File: config.mk
export PLATFORM = asap7
export DESIGN_NAME = spi_mem_target
export DESIGN_NICKNAME = d
export VERILOG_FILES = /design/src/rtl/spi_mem_target.sv
export SDC_FILE = /design/constraint.sdc
export NUM_CORES = 1
export LEC_CHECK = 0
export BUFFER_PORTS_ARGS = -buffer_cell BUFx2_ASAP7_75t_R
export CORE_ASPECT_RATIO = 2
export CORE_UTILIZATION = 62
export CORNER = BC
export CTS_BUF_LIST = BUFx4_ASAP7_75t_R BUFx8_ASAP7_75t_R
export DETAILED_ROUTE_END_ITERATION = 10
export PLACE_DENSITY = 0.85
export SLEW_MARGIN = 20
export SYNTH_ARGS = -nofsm -noshare
export SYNTH_HDL_FRONTEND = slang
export SYNTH_SLANG_ARGS = --single-unit
File: constraint.sdc
# times in ps, capacitances in fF
create_clock -name clk -period 670 [get_ports clk]
set_clock_uncertainty 15 [all_clocks]
set_input_delay 134 -clock clk [delete_from_list [all_inputs] [get_ports clk]]
set_output_delay 134 -clock clk [all_outputs]
set_load 3 [all_outputs]
File: src/rtl/spi_mem_target.sv
// spi_mem_target: SPI mode-0 target answering READ (0x03) and WRITE (0x02)
// commands against a byte-wide synchronous memory port, with address
// auto-increment that wraps modulo 2**MEM_AW.
//
// Optional build macro: SPI_TGT_FAST_READ_EN -- accept FAST READ (0x0B), which
// inserts 8 dummy sclk cycles between the address and the first data byte.
//
// Ports:
//   clk, rst_n        system clock (>= 4x sclk), synchronous active-low reset
//   spi_cs_n          chip select, active low
//   spi_sclk          SPI clock, idle low
//   spi_mosi          serial data in, MSB first
//   spi_miso          serial data out, MSB first (holds value when not driving)
//   spi_miso_oe       miso drive enable for the shared bus
//   mem_addr          memory byte address (low MEM_AW bits of the SPI address)
//   mem_wdata         memory write data
//   mem_we            one-cycle write strobe (never asserted when READ_ONLY=1)
//   mem_re            one-cycle read strobe
//   mem_rdata         read data, valid 1 clk after mem_re
//   busy              high while synchronized chip select is low
module spi_mem_target #(
   parameter int unsigned MEM_AW    = 16,
   parameter int unsigned READ_ONLY = 0
) (
   input  logic              clk,
   input  logic              rst_n,
   input  logic              spi_cs_n,
   input  logic              spi_sclk,
   input  logic              spi_mosi,
   output logic              spi_miso,
   output logic              spi_miso_oe,
   output logic [MEM_AW-1:0] mem_addr,
   output logic [7:0]        mem_wdata,
   output logic              mem_we,
   output logic              mem_re,
   input  logic [7:0]        mem_rdata,
   output logic              busy
);

   typedef enum logic [2:0] {
      IDLE, CMD, ADDR, DUMMY, RDATA, WDATA, IGNORE
   } state_t;

   state_t state, state_nx;

   logic [1:0] cs_sync, sclk_sync, mosi_sync;
   logic       cs_s, sclk_s, mosi_s, sclk_prev, cs_prev;
   logic       sclk_rise, sclk_fall, cs_fall, last_rise;
   logic       cmd_rd, cmd_wr, fast_ok;

   logic [4:0]        bit_cnt;
   // Only the low MEM_AW address bits are kept; upper bits shift out the top.
   logic [MEM_AW-2:0] shift_in;
   logic [MEM_AW-1:0] shift_nx;
   logic [MEM_AW-1:0] addr;
   logic [7:0]        tx_sr, byte_cur, wdata_r;
   logic              rd_flag, fast_flag, re_r, cap_pend, wr_step, oe_r, miso_r;

   // Input synchronizers and edge detectors
   always_ff @(posedge clk) begin
      if (!rst_n) begin
         cs_sync   <= '1;
         sclk_sync <= '0;
         mosi_sync <= '0;
         sclk_prev <= 1'b0;
         cs_prev   <= 1'b1;
      end else begin
         cs_sync   <= {cs_sync[0], spi_cs_n};
         sclk_sync <= {sclk_sync[0], spi_sclk};
         mosi_sync <= {mosi_sync[0], spi_mosi};
         sclk_prev <= sclk_sync[1];
         cs_prev   <= cs_sync[1];
      end
   end

   assign cs_s      = cs_sync[1];
   assign sclk_s    = sclk_sync[1];
   assign mosi_s    = mosi_sync[1];
   assign sclk_rise = sclk_s & ~sclk_prev & ~cs_s;
   assign sclk_fall = ~sclk_s & sclk_prev & ~cs_s;
   assign cs_fall   = cs_prev & ~cs_s;
   assign shift_nx  = {shift_in, mosi_s};
   assign last_rise = sclk_rise & ((state == ADDR) ? (bit_cnt == 5'd23) : (bit_cnt == 5'd7));
   assign cmd_rd    = (shift_nx[7:0] == 8'h03);
   assign cmd_wr    = (shift_nx[7:0] == 8'h02);
`ifdef SPI_TGT_FAST_READ_EN
   assign fast_ok   = (shift_nx[7:0] == 8'h0B);
`else
   assign fast_ok   = 1'b0;
`endif

   // A fetched byte may land in the same cycle as the fall that needs its MSB.
   assign byte_cur = cap_pend ? mem_rdata : tx_sr;

   // State register
   always_ff @(posedge clk) begin
      if (!rst_n) state <= IDLE;
      else        state <= state_nx;
   end

   // Next-state logic
   always_comb begin
      state_nx = state;
      if (cs_s) begin
         state_nx = IDLE;
      end else begin
         case (state)
            IDLE:  if (cs_fall) state_nx = CMD;
            CMD:   if (last_rise) state_nx = (cmd_rd | cmd_wr | fast_ok) ? ADDR : IGNORE;
            ADDR:  if (last_rise) state_nx = fast_flag ? DUMMY : (rd_flag ? RDATA : WDATA);
            DUMMY: if (last_rise) state_nx = RDATA;
            default: ;
         endcase
      end
   end

   // Datapath: shifting, address, memory strobes, transmit register
   always_ff @(posedge clk) begin
      if (!rst_n) begin
         bit_cnt   <= '0;
         shift_in  <= '0;
         addr      <= '0;
         tx_sr     <= '0;
         wdata_r   <= '0;
         rd_flag   <= 1'b0;
         fast_flag <= 1'b0;
         re_r      <= 1'b0;
         cap_pend  <= 1'b0;
         wr_step   <= 1'b0;
         oe_r      <= 1'b0;
         miso_r    <= 1'b0;
      end else begin
         re_r     <= 1'b0;
         wr_step  <= 1'b0;
         cap_pend <= re_r;
         if (cs_s) begin
            // Deselect drops partial bytes and any read still in flight.
            bit_cnt  <= '0;
            oe_r     <= 1'b0;
            cap_pend <= 1'b0;
         end else begin
            if (state == IDLE)  bit_cnt <= '0;
            else if (sclk_rise) bit_cnt <= last_rise ? 5'd0 : bit_cnt + 5'd1;

            if (sclk_rise) shift_in <= shift_nx[MEM_AW-2:0];

            if (state == CMD && last_rise) begin
               rd_flag   <= cmd_rd | fast_ok;
               fast_flag <= fast_ok;
            end

            if (state == ADDR && last_rise) begin
               addr <= shift_nx;
               re_r <= rd_flag;
            end

            if (state == RDATA && sclk_fall) begin
               oe_r   <= 1'b1;
               miso_r <= byte_cur[7];
               tx_sr  <= {byte_cur[6:0], 1'b0};
            end else if (cap_pend) begin
               tx_sr <= mem_rdata;
            end

            if (state == RDATA && last_rise) begin
               addr <= addr + MEM_AW'(1);
               re_r <= 1'b1;
            end

            if (state == WDATA && last_rise) begin
               wdata_r <= shift_nx[7:0];
               wr_step <= 1'b1;
            end

            // Write strobe goes out at the current address; step afterwards.
            if (wr_step) addr <= addr + MEM_AW'(1);
         end
      end
   end

   // Outputs
   always_comb begin
      spi_miso    = miso_r;
      spi_miso_oe = oe_r;
      mem_addr    = addr;
      mem_wdata   = wdata_r;
      mem_we      = wr_step && (READ_ONLY == 0);
      mem_re      = re_r;
      busy        = ~cs_s;
   end

endmodule

==> run_results.csv, run 1 <==
group,metric,value,unit
clocking,cts_root_buf,"BUFx4_ASAP7_75t_R",
timing,tightest_pin_transition,135.3,ps
timing,unrepaired_setup_endpoints_after_global_routing,"false",
clocking,cts.hold.buffers_added,0,
setup_path,worstPathCellList,"NAND2x2 -> NOR3x1 -> OA211x2 -> OAI21x1 -> NOR2x1 -> AO32x1",
setup_path,arrival,359,ps
clocking,cts_tree,"built",
hold_path,hold_class,"flip-flop to flip-flop",
setup_path,critical_path.startpoint_type,"flip-flop",
power_and_ir_drop,switching_share,0.1999,
place,io_buffers,41,
clocking,cts-htree-levels,3,
floorplan,floorplan.rows,46,
finish,flow.area_growth_from_synthesis,12.03,%
floorplan,io_pins,42,
clocking,clock_tree.buffer_depth,2,
yosys,synth_sequential_area_ratio,0.4129,
power_and_ir_drop,cell_internal_pwr,0.2283,mW
yosys,main_combinational_cell_family_by_area_after_synthesis,"compound AO/OA/AOI/OAI gates",
yosys,postSynthAreaPerCell,0.1259,um2
power_and_ir_drop,netsw,0.05706,mW
clocking,cts_buffers,9,
detailed_routing,vias,3521,
yosys,synth_compound_gate_area_share,0.2693,
global_routing,gr-usage-all-layers,0.09511,
setup_path,cp-end-kind,"flip-flop",
detailed_routing,routed_wire_length_per_instance,1.725,um
global_routing,first_pass_grt_wire_length,1.450,mm
timing,fmaxAchievable,3027,MHz
timing,hold_viol_final,0,
timing,slew_headroom,0.5773,
detailed_routing,drt.antenna.violating_nets,0,
timing,finalCriticalPeriod,330.3,ps
yosys,syn-num-nets,400,
floorplan,die_area,120.2,um2
finish,finalNetCount,430,
clocking,post_cts.repair.setup_buffers,0,
setup_path,worst_path_required_time,699,ps
detailed_routing,route.layer.m2.wl,308,um
detailed_routing,postRouteWirelength,885,um
finish,num_antenna_cells,0,
yosys,synthCells,387,
place,place_worst_setup_slack,339.9,ps
power_and_ir_drop,leakage,35.74,nW
yosys,post_synth_and_or_nand_nor_area_fraction,0.2163,
yosys,synth-adder-area-share,0,
setup_path,crit_path_max_incr_delay,60,ps
timing,postLayoutSetupSlackWorst,339.7,ps
detailed_routing,drtPass1Iterations,4,
yosys,synthXorXnorAreaFrac,0.009874,
setup_path,worst-setup-path-type,"flip-flop to flip-flop",
detailed_routing,detailroute.wirelength.m3,468,um
power_and_ir_drop,clockPowerShare,0.417,
timing,setup_viol,0,
yosys,synth_cell_types,29,
outcome,status,"completed",
setup_path,crit_path_max_fanout,22,
timing,fin_tns_setup,0,ps
timing,period_share,0.4930,
finish,post_route_cells_drive_above_1_share,0.3349,
detailed_routing,drc,0,
yosys,post-synth-top-area-fraction,0.4129,
clocking,clk-insertion-delay-late,46,ps
detailed_routing,drt_first_iter_violations,76,
detailed_routing,detailroute.wirelength.m4,77,um
place,place.gp.congestion,0.5065,
power_and_ir_drop,vdd_ir_drop_max,1.418,mV
floorplan,initial_core_util,0.6318,
clocking,cts_num_sinks,69,
power_and_ir_drop,pwr_density_cell,5228,nW/um2
global_routing,grt_max_degree,48,
timing,final_max_slew_viol_count,0,
finish,layout.cells.non_filler,513,
detailed_routing,drt-vias-per-instance,6.864,
yosys,synth-seq-cells,69,
yosys,synth_top_cell_by_area,"DFFHQNx1_ASAP7_75t_R",
floorplan,coreArea,77.13,um2
power_and_ir_drop,sequentialPowerShare,0.553,
yosys,synth-warning-count,1,
floorplan,die_height,14.54,um
setup_path,critPathSlowestCell,"OAI21x1_ASAP7_75t_R",
yosys,synth.top_cells.by_area,"DFFHQNx1_ASAP7_75t_R 41%, OA211x2_ASAP7_75t_R 9.1%, INVx1_ASAP7_75t_R 5.7%, OR3x1_ASAP7_75t_R 4.8%, NAND2x1_ASAP7_75t_R 4.3%",
finish,fin_util,0.7078,
floorplan,die_width,8.268,um
clocking,clk_transition_reported_paths,15,ps
yosys,syn-cell-area,48.73,um2
global_routing,overflow,0,
place,placedCellCount,498,
place,dpl.hpwl,637.5,um
global_routing,via_count_of_the_first_global_routing_pass,3247,
power_and_ir_drop,power.share.combinational,0.030,
clocking,ctsResizeCount,0,
run,drv_cap,0,
[layout by cell type, fill, tap and decap left out, drive strengths merged, types with 13 or more instances in the layout]
cell / Yosys / routed
AND2: 15 / 15
AND4: 13 / 13
AO21: 22 / 22
BUF: 22 / 56
DFFHQN: 69 / 69
INV: 63 / 63
NAND2: 25 / 25
OA21: 18 / 18
OA211: 38 / 38
OR3: 27 / 27
[area by class of cell]
type	count	area, um2
Fill cell	384	22.54
Inverter	63	2.756
Timing Repair Buffer	41	2.989
Tap cell	92	2.683
Sequential cell	69	20.12
Clock buffer	15	1.895
Multi-Input combinational cell	233	24.14
[worst max-delay path, delay by kind of cell (launching register included)]
kind / cells / cell delay [ps]
compound gates: 3 / 136
flops: 1 / 59
simple gates: 3 / 116
[registers in the layout, indices dropped and copies added, names as in the netlist]
signal and cells:
mem_addr 16, shift_in 15, mem_wdata 8, tx_sr 8
bit_cnt 5, state 3, cs_sync 2, mosi_sync 2
sclk_sync 2, cap_pend 1, cs_prev 1, mem_re 1
mem_we 1, rd_flag 1, sclk_prev 1, spi_miso 1
spi_miso_oe 1
[per-layer routing]
metal / up-vias / share of wire / global-route usage
M1: 1404 / - / -
M2: 1883 / 0.35 / 0.1966
M3: 199 / 0.53 / 0.1943
M4: 35 / 0.087 / 0.03350
M5: 0 / 0.035 / 0.03865
M6: 0 / 0 / 0
M7: - / 0 / 0
[stage by stage]
| stage | power (mW) | hold WS [ps] | instance area (um2) |
|---|---|---|---|
| final | 0.2854 | 15.11 | 54.59 |
| after global routing | 0.2916 | 15.91 | 54.59 |
| after CTS | 0.2865 | 15.60 | 54.59 |
| after detailed placement | 0.1717 | 16.17 | 52.69 |
| after global placement | 0.1716 | 16.56 | 52.69 |
| after floorplan | 0.1699 | 15.38 | 48.73 |
[synth_stat cells]
cell                   n
AND2x2_ASAP7_75t_R    15
AND3x1_ASAP7_75t_R     8
AND4x1_ASAP7_75t_R    13
AND5x1_ASAP7_75t_R     1
AO21x1_ASAP7_75t_R    22
AO22x1_ASAP7_75t_R     1
AO31x2_ASAP7_75t_R     1
AO32x1_ASAP7_75t_R     9
AOI211x1_ASAP7_75t_R   2
AOI21x1_ASAP7_75t_R    7
BUFx2_ASAP7_75t_R     17
BUFx3_ASAP7_75t_R      4
BUFx4f_ASAP7_75t_R     1
DFFHQNx1_ASAP7_75t_R  69
INVx1_ASAP7_75t_R     63
NAND2x1_ASAP7_75t_R   24
NAND2x2_ASAP7_75t_R    1
NOR2x1_ASAP7_75t_R     7
NOR3x1_ASAP7_75t_R     2
OA211x2_ASAP7_75t_R   38
OA21x2_ASAP7_75t_R    18
OA31x2_ASAP7_75t_R     1
OAI21x1_ASAP7_75t_R   12
OAI22x1_ASAP7_75t_R    5
OR2x2_ASAP7_75t_R      8
OR3x1_ASAP7_75t_R     27
OR4x1_ASAP7_75t_R      6
OR5x1_ASAP7_75t_R      2
XNOR2x2_ASAP7_75t_R    3
[power by group through the flow]
stage | clock network (mW) | registers [mW] | logic, mW
2_1_floorplan | 0 | 0.162 | 0.00746
3_3_place_gp | 0 | 0.163 | 0.00849
3_5_place_dp | 0 | 0.163 | 0.00857
4_1_cts | 0.120 | 0.158 | 0.00860
5_1_grt | 0.125 | 0.158 | 0.00902
6_report | 0.119 | 0.158 | 0.00864
[logic make-up after synthesis]
group | after synthesis
AOI/OAI and AO/OA | 116
and+or+nand+nor | 114
buffers and inverters | 85
DFF | 69
xor gates and xnor gates | 3
[path summary, 6_finish.rpt]
check	from	endpoint	slack (ps)	cells after the start
worst min register to register	cs_sync[0]	cs_sync[1]	15	1
worst max-delay path	cs_sync[1]	mem_addr[5]	340	6
worst min-delay path	cs_sync[0]	cs_sync[1]	15	1
worst max register to register	cs_sync[1]	mem_addr[5]	340	6
No activity file was read; power rests on OpenSTA's default activity.
==> run 2: changes to the inputs <==
- CORE_UTILIZATION: 62 -> 55
- PLACE_DENSITY: 0.85 -> 0.8
- clock period: 670 -> 300 ps (I/O delays scaled with it)
==> run 2 against run 1 <==
Global-route usage decreased by 0.91 points. Design area grew 0.13%. Die area rose by 10%. Largest cell class unchanged.
==> run_results.csv, run 2 (synthesized netlist as in run 1, its figures left out) <==
group,metric,value,unit
clocking,ctsResizeCount,0,
floorplan,initial_core_util,0.5590,
floorplan,die_area,132.5,um2
global_routing,first_pass_grt_wire_length,1.476,mm
detailed_routing,drt_first_iter_violations,95,
place,placed_area,53.39,um2
finish,highest_count_cells_in_the_layout_ignoring_fill_and_taps,"69 x DFFHQNx1_ASAP7_75t_R, 63 x INVx1_ASAP7_75t_R, 41 x BUFx2_ASAP7_75t_R",
setup_path,critPathTopFamily,"simple AND/OR/NAND/NOR gates",
timing,hold_viol_final,0,
detailed_routing,drtPass1Iterations,4,
global_routing,overflow,0,
hold_path,hold_end,"sclk_sync[0]",
finish,finalNetCount,436,
power_and_ir_drop,leakage,35.78,nW
detailed_routing,drt-vias-per-instance,6.658,
place,dpl.hpwl,631.8,um
detailed_routing,vias,3482,
floorplan,floorplan.rows,49,
setup_path,rr_worst_depth,7,
detailed_routing,routed_wire_length_per_instance,1.692,um
setup_path,arrival,300,ps
global_routing,gr-usage-all-layers,0.08602,
finish,most_common_cell_after_layout_fill_and_taps_aside,"DFFHQNx1_ASAP7_75t_R",
setup_path,crit_path_max_incr_delay,47,ps
timing,finalCriticalPeriod,271.0,ps
floorplan,coreArea,87.16,um2
clocking,cts_num_sinks,69,
clocking,cts_root_buf,"BUFx4_ASAP7_75t_R",
setup_path,crit_path_max_fanout,22,
setup_path,worst_path_required_time,329,ps
place,io_buffers,41,
floorplan,die_width,8.655,um
timing,unrepaired_setup_endpoints_after_global_routing,"false",
place,placedCellCount,510,
timing,slew_headroom,0.6731,
setup_path,regToRegStartpoint,"sclk_prev",
timing,period_share,0.9033,
floorplan,io_pins,42,
clocking,post_cts.repair.setup_buffers,0,
setup_path,worst-setup-path-type,"flip-flop to flip-flop",
finish,layout.filler_cells,448,
setup_path,critical_path.startpoint_type,"flip-flop",
setup_path,critPathSlowestCell,"DFFHQNx1_ASAP7_75t_R",
floorplan,die_height,15.31,um
hold_path,min_path_cells,2,
clocking,clk-insertion-delay-late,46,ps
timing,setup_viol,0,
finish,num_antenna_cells,0,
clocking,cts.hold.buffers_added,0,
clocking,cts_tree,"built",
setup_path,cp-end-kind,"flip-flop",
clocking,cts_buffers,9,
timing,worst_hold_slack,10.14,ps
setup_path,path_buf_inv,1,
detailed_routing,postRouteWirelength,885,um
setup_path,worstPathCellList,"NAND2x2 -> NOR3x1 -> OA211x2 -> OAI21x1 -> BUFx3 -> NOR2x1 -> AO32x1",
clocking,clock_tree.buffer_depth,2,
detailed_routing,drc,0,
global_routing,via_count_of_the_first_global_routing_pass,3457,
timing,fin_tns_setup,0,ps
timing,final_max_slew_viol_count,0,
hold_path,timing.hold.worst.start,"spi_sclk",
place,place.gp.congestion,0.5017,
clocking,cts-htree-levels,3,
outcome,status,"completed",
global_routing,grt_max_degree,40,
finish,layout.cells.non_filler,523,
hold_path,hold_class,"input pin to flip-flop",
clocking,clk_transition_reported_paths,15,ps
finish,post_route_cells_drive_above_1_share,0.3412,
finish,largest_register_ff_count,16,
detailed_routing,drt.antenna.violating_nets,0,
power_and_ir_drop,vdd_ir_drop_max,3.214,mV
setup_path,crit-reg2reg-capture,"mem_addr[1]",
run,drv_cap,0,
setup_path,r2r_slack,29,ps
timing,tightest_pin_transition,104.6,ps
power_and_ir_drop,pwr_density_cell,10560,nW/um2
finish,final_cell_area,54.66,um2
timing,fmaxAchievable,3690,MHz
finish,flow.area_growth_from_synthesis,12.18,%
run 2: cell count changes in the layout (fill, tap and decap cells not counted):
cell,previous run,this run
BUFx4_ASAP7_75t_R,10,9
INVx2_ASAP7_75t_R,0,3
BUFx3_ASAP7_75t_R,0,6
BUFx8_ASAP7_75t_R,5,1
run 2: worst max path at each step:
stage	startpoint	end	cells after the start
finish	sclk_prev	mem_addr[1]	7
global route	sclk_prev	mem_addr[1]	7
CTS	sclk_prev	mem_addr[1]	7
detailed placement	sclk_prev	mem_addr[1]	7
global placement	sclk_prev	mem_addr[5]	7
floorplan	cs_sync[1]	mem_wdata[7]	9
run 2: where the power goes:
group          internal, mW  switching, mW  total [mW]
sequential            0.349        0.00218       0.351
combinational       0.00834         0.0132      0.0216
clock                0.0896          0.115       0.205
run 2: layer usage:
metal  global-route usage  up-vias  routed length, um  share of wire
M1                      -     1414                  -              -
M2                 0.1676     1853                314           0.35
M3                 0.1875      184                467           0.53
M4                0.03164       31                 74          0.084
M5                0.03019        0                 29          0.033
M6                      0        0                  0              0
M7                      0        -                  0              0
run 2: stage by stage:
stage / utilization / total power, mW / setup slack [ps]
floorplan: - / 0.3793 / 39.49
global placement: 0.6126 / 0.3845 / 35.38
detailed placement: 0.6126 / 0.3847 / 27.62
CTS: 0.6271 / 0.5797 / 33.32
global route: 0.6271 / 0.5900 / 21.80
finish: 0.6271 / 0.5773 / 29.00
run 2: final cells by class:
class | count | area, um2 | share of cell area
clock buffers | 10 | 1.094 | 0.02001
repair buffers | 47 | 3.514 | 0.06428
well taps | 98 | 2.858 | 0.05228
flip-flops and latches | 69 | 20.12 | 0.3681
multi-input cells | 233 | 24.14 | 0.4417
clock inverters | 3 | 0.1750 | 0.003201
inverters | 63 | 2.756 | 0.05041
==> run 3: changes to the inputs <==
- BUFFER_PORTS_ARGS: -buffer_cell BUFx2_ASAP7_75t_R -> -buffer_cell BUFx4_ASAP7_75t_R
- CORE_UTILIZATION: 55 -> 62
- PLACE_DENSITY: 0.8 -> 0.85
- clock period: 300 -> 350 ps (I/O delays scaled with it)
==> run 3 against run 2 <==
Flip-flop and latch count unchanged. Via count up 2.4%. Total power down 8.7%. Core utilization up 9.4 points. Clock power barely moved. Critical path depth is 1 lower. First-iteration DRC count shrank 13%. Register-to-register slack better by 27 ps. Sequential power is 14% lower. Global-route usage grew 0.98 points. Combinational power decreased by 14%.
==> run_results.csv, run 3 (synthesized netlist as in run 1, its figures left out) <==
group,metric,value,unit
place,place.gp.congestion,0.5055,
detailed_routing,drt.antenna.violating_nets,0,
clocking,ctsResizeCount,0,
floorplan,io_pins,42,
power_and_ir_drop,vdd_ir_drop_max,2.282,mV
timing,final_max_slew_viol_count,0,
setup_path,cp-end-kind,"flip-flop",
clocking,clk_transition_reported_paths,15,ps
timing,setup_viol,0,
setup_path,crit_path_max_fanout,17,
clocking,clk-insertion-delay-late,46,ps
floorplan,die_height,14.54,um
floorplan,coreArea,77.13,um2
hold_path,hold_class,"flip-flop to flip-flop",
setup_path,worst_path_required_time,373,ps
place,dpl.hpwl,650.5,um
timing,fmaxAchievable,3406,MHz
floorplan,initial_core_util,0.6318,
timing,fin_tns_setup,0,ps
clocking,cts_buffers,9,
detailed_routing,postRouteWirelength,892,um
detailed_routing,drt-vias-per-instance,6.938,
detailed_routing,drtPass1Iterations,4,
finish,highest_count_cells_in_the_layout_ignoring_fill_and_taps,"69 x DFFHQNx1_ASAP7_75t_R, 63 x INVx1_ASAP7_75t_R, 53 x BUFx4_ASAP7_75t_R",
finish,largest_register_ff_count,16,
detailed_routing,drt_first_iter_violations,83,
finish,fin_util,0.7212,
detailed_routing,drc,0,
floorplan,die_width,8.268,um
detailed_routing,vias,3566,
place,io_buffers,41,
finish,most_common_cell_after_layout_fill_and_taps_aside,"DFFHQNx1_ASAP7_75t_R",
floorplan,die_area,120.2,um2
finish,num_antenna_cells,0,
timing,unrepaired_setup_endpoints_after_global_routing,"false",
finish,finalNetCount,431,
setup_path,critical_path.startpoint_type,"flip-flop",
clocking,clock_tree.buffer_depth,2,
outcome,status,"completed",
setup_path,arrival,316,ps
timing,hold_viol_final,0,
global_routing,via_count_of_the_first_global_routing_pass,3308,
clocking,post_cts.repair.setup_buffers,0,
clocking,cts_tree,"built",
floorplan,floorplan.rows,46,
power_and_ir_drop,leakage,37.15,nW
clocking,cts-htree-levels,3,
global_routing,first_pass_grt_wire_length,1.466,mm
finish,flow.area_growth_from_synthesis,14.15,%
power_and_ir_drop,pwr_density_cell,9476,nW/um2
clocking,cts.hold.buffers_added,0,
global_routing,grt_max_degree,48,
global_routing,gr-usage-all-layers,0.09584,
global_routing,overflow,0,
timing,finalCriticalPeriod,293.6,ps
run,drv_cap,0,
clocking,cts_num_sinks,69,
timing,period_share,0.8390,
setup_path,worst-setup-path-type,"flip-flop to flip-flop",
finish,post_route_cells_drive_above_1_share,0.3365,
timing,tightest_pin_transition,104.4,ps
clocking,cts_root_buf,"BUFx4_ASAP7_75t_R",
detailed_routing,routed_wire_length_per_instance,1.735,um
timing,slew_headroom,0.6739,
## run 3: cell count changes in the layout (fill, tap and decap cells not counted)
cell,previous run,this run
BUFx2_ASAP7_75t_R,41,0
BUFx3_ASAP7_75t_R,6,1
BUFx4_ASAP7_75t_R,9,53
BUFx8_ASAP7_75t_R,1,2
INVx2_ASAP7_75t_R,3,0
INVx3_ASAP7_75t_R,0,1
## run 3: per-stage QoR
| stage | total power [mW] | setup WS [ps] | hold slack, ps | cell area (um2) | cells |
|---|---|---|---|---|---|
| finish | 0.5271 | 56.36 | 15.11 | 55.62 | 514 |
| global route | 0.5381 | 48.91 | 16.85 | 55.62 | 514 |
| CTS | 0.5287 | 60.16 | 15.82 | 55.62 | 514 |
| detailed placement | 0.3307 | 56.35 | 16.59 | 53.98 | 499 |
| global placement | 0.3305 | 63.01 | 16.49 | 53.98 | 499 |
| floorplan | 0.3251 | 89.49 | 15.38 | 48.73 | 387 |
## run 3: path summary, 6_finish.rpt
path | start | to | slack, ps | cells after the start
hold reg to reg | cs_sync[0] | cs_sync[1] | 15 | 1
hold / removal | cs_sync[0] | cs_sync[1] | 15 | 1
setup / recovery | cs_sync[1] | mem_wdata[2] | 56 | 6
setup reg to reg | cs_sync[1] | mem_wdata[2] | 56 | 6
## run 3: layout make-up
type,instances,area [um2]
Tap cell,92,2.683
Inverter,63,2.756
Timing Repair Buffer,42,4.272
Sequential cell,69,20.12
Clock inverter,1,0.07290
Fill cell,382,21.51
Clock buffer,14,1.575
Multi-Input combinational cell,233,24.14
## run 3: metal layers
| metal | up-vias | wire [um] | global-route usage |
|---|---|---|---|
| M5 | 0 | 31 | 0.04041 |
| M6 | 0 | 0 | 0 |
| M3 | 225 | 483 | 0.2048 |
| M2 | 1899 | 307 | 0.1925 |
| M1 | 1406 | - | - |
| M4 | 36 | 70 | 0.02617 |
| M7 | - | 0 | 0 |
## run 3: power breakdown
group | switching (mW) | internal (mW) | total [mW]
sequential | 0.00288 | 0.299 | 0.302
combinational | 0.0101 | 0.00838 | 0.0185
clock | 0.0986 | 0.108 | 0.207
total | 0.112 | 0.415 | 0.527
## run 3: worst max-delay path, stage by stage (launching register included)
cell                  delay, ps
DFFHQNx1_ASAP7_75t_R         58
NAND2x2_ASAP7_75t_R          38
NOR3x1_ASAP7_75t_R           32
OA211x2_ASAP7_75t_R          47
AND4x1_ASAP7_75t_R           49
NAND2x1_ASAP7_75t_R          19
OA211x2_ASAP7_75t_R          22
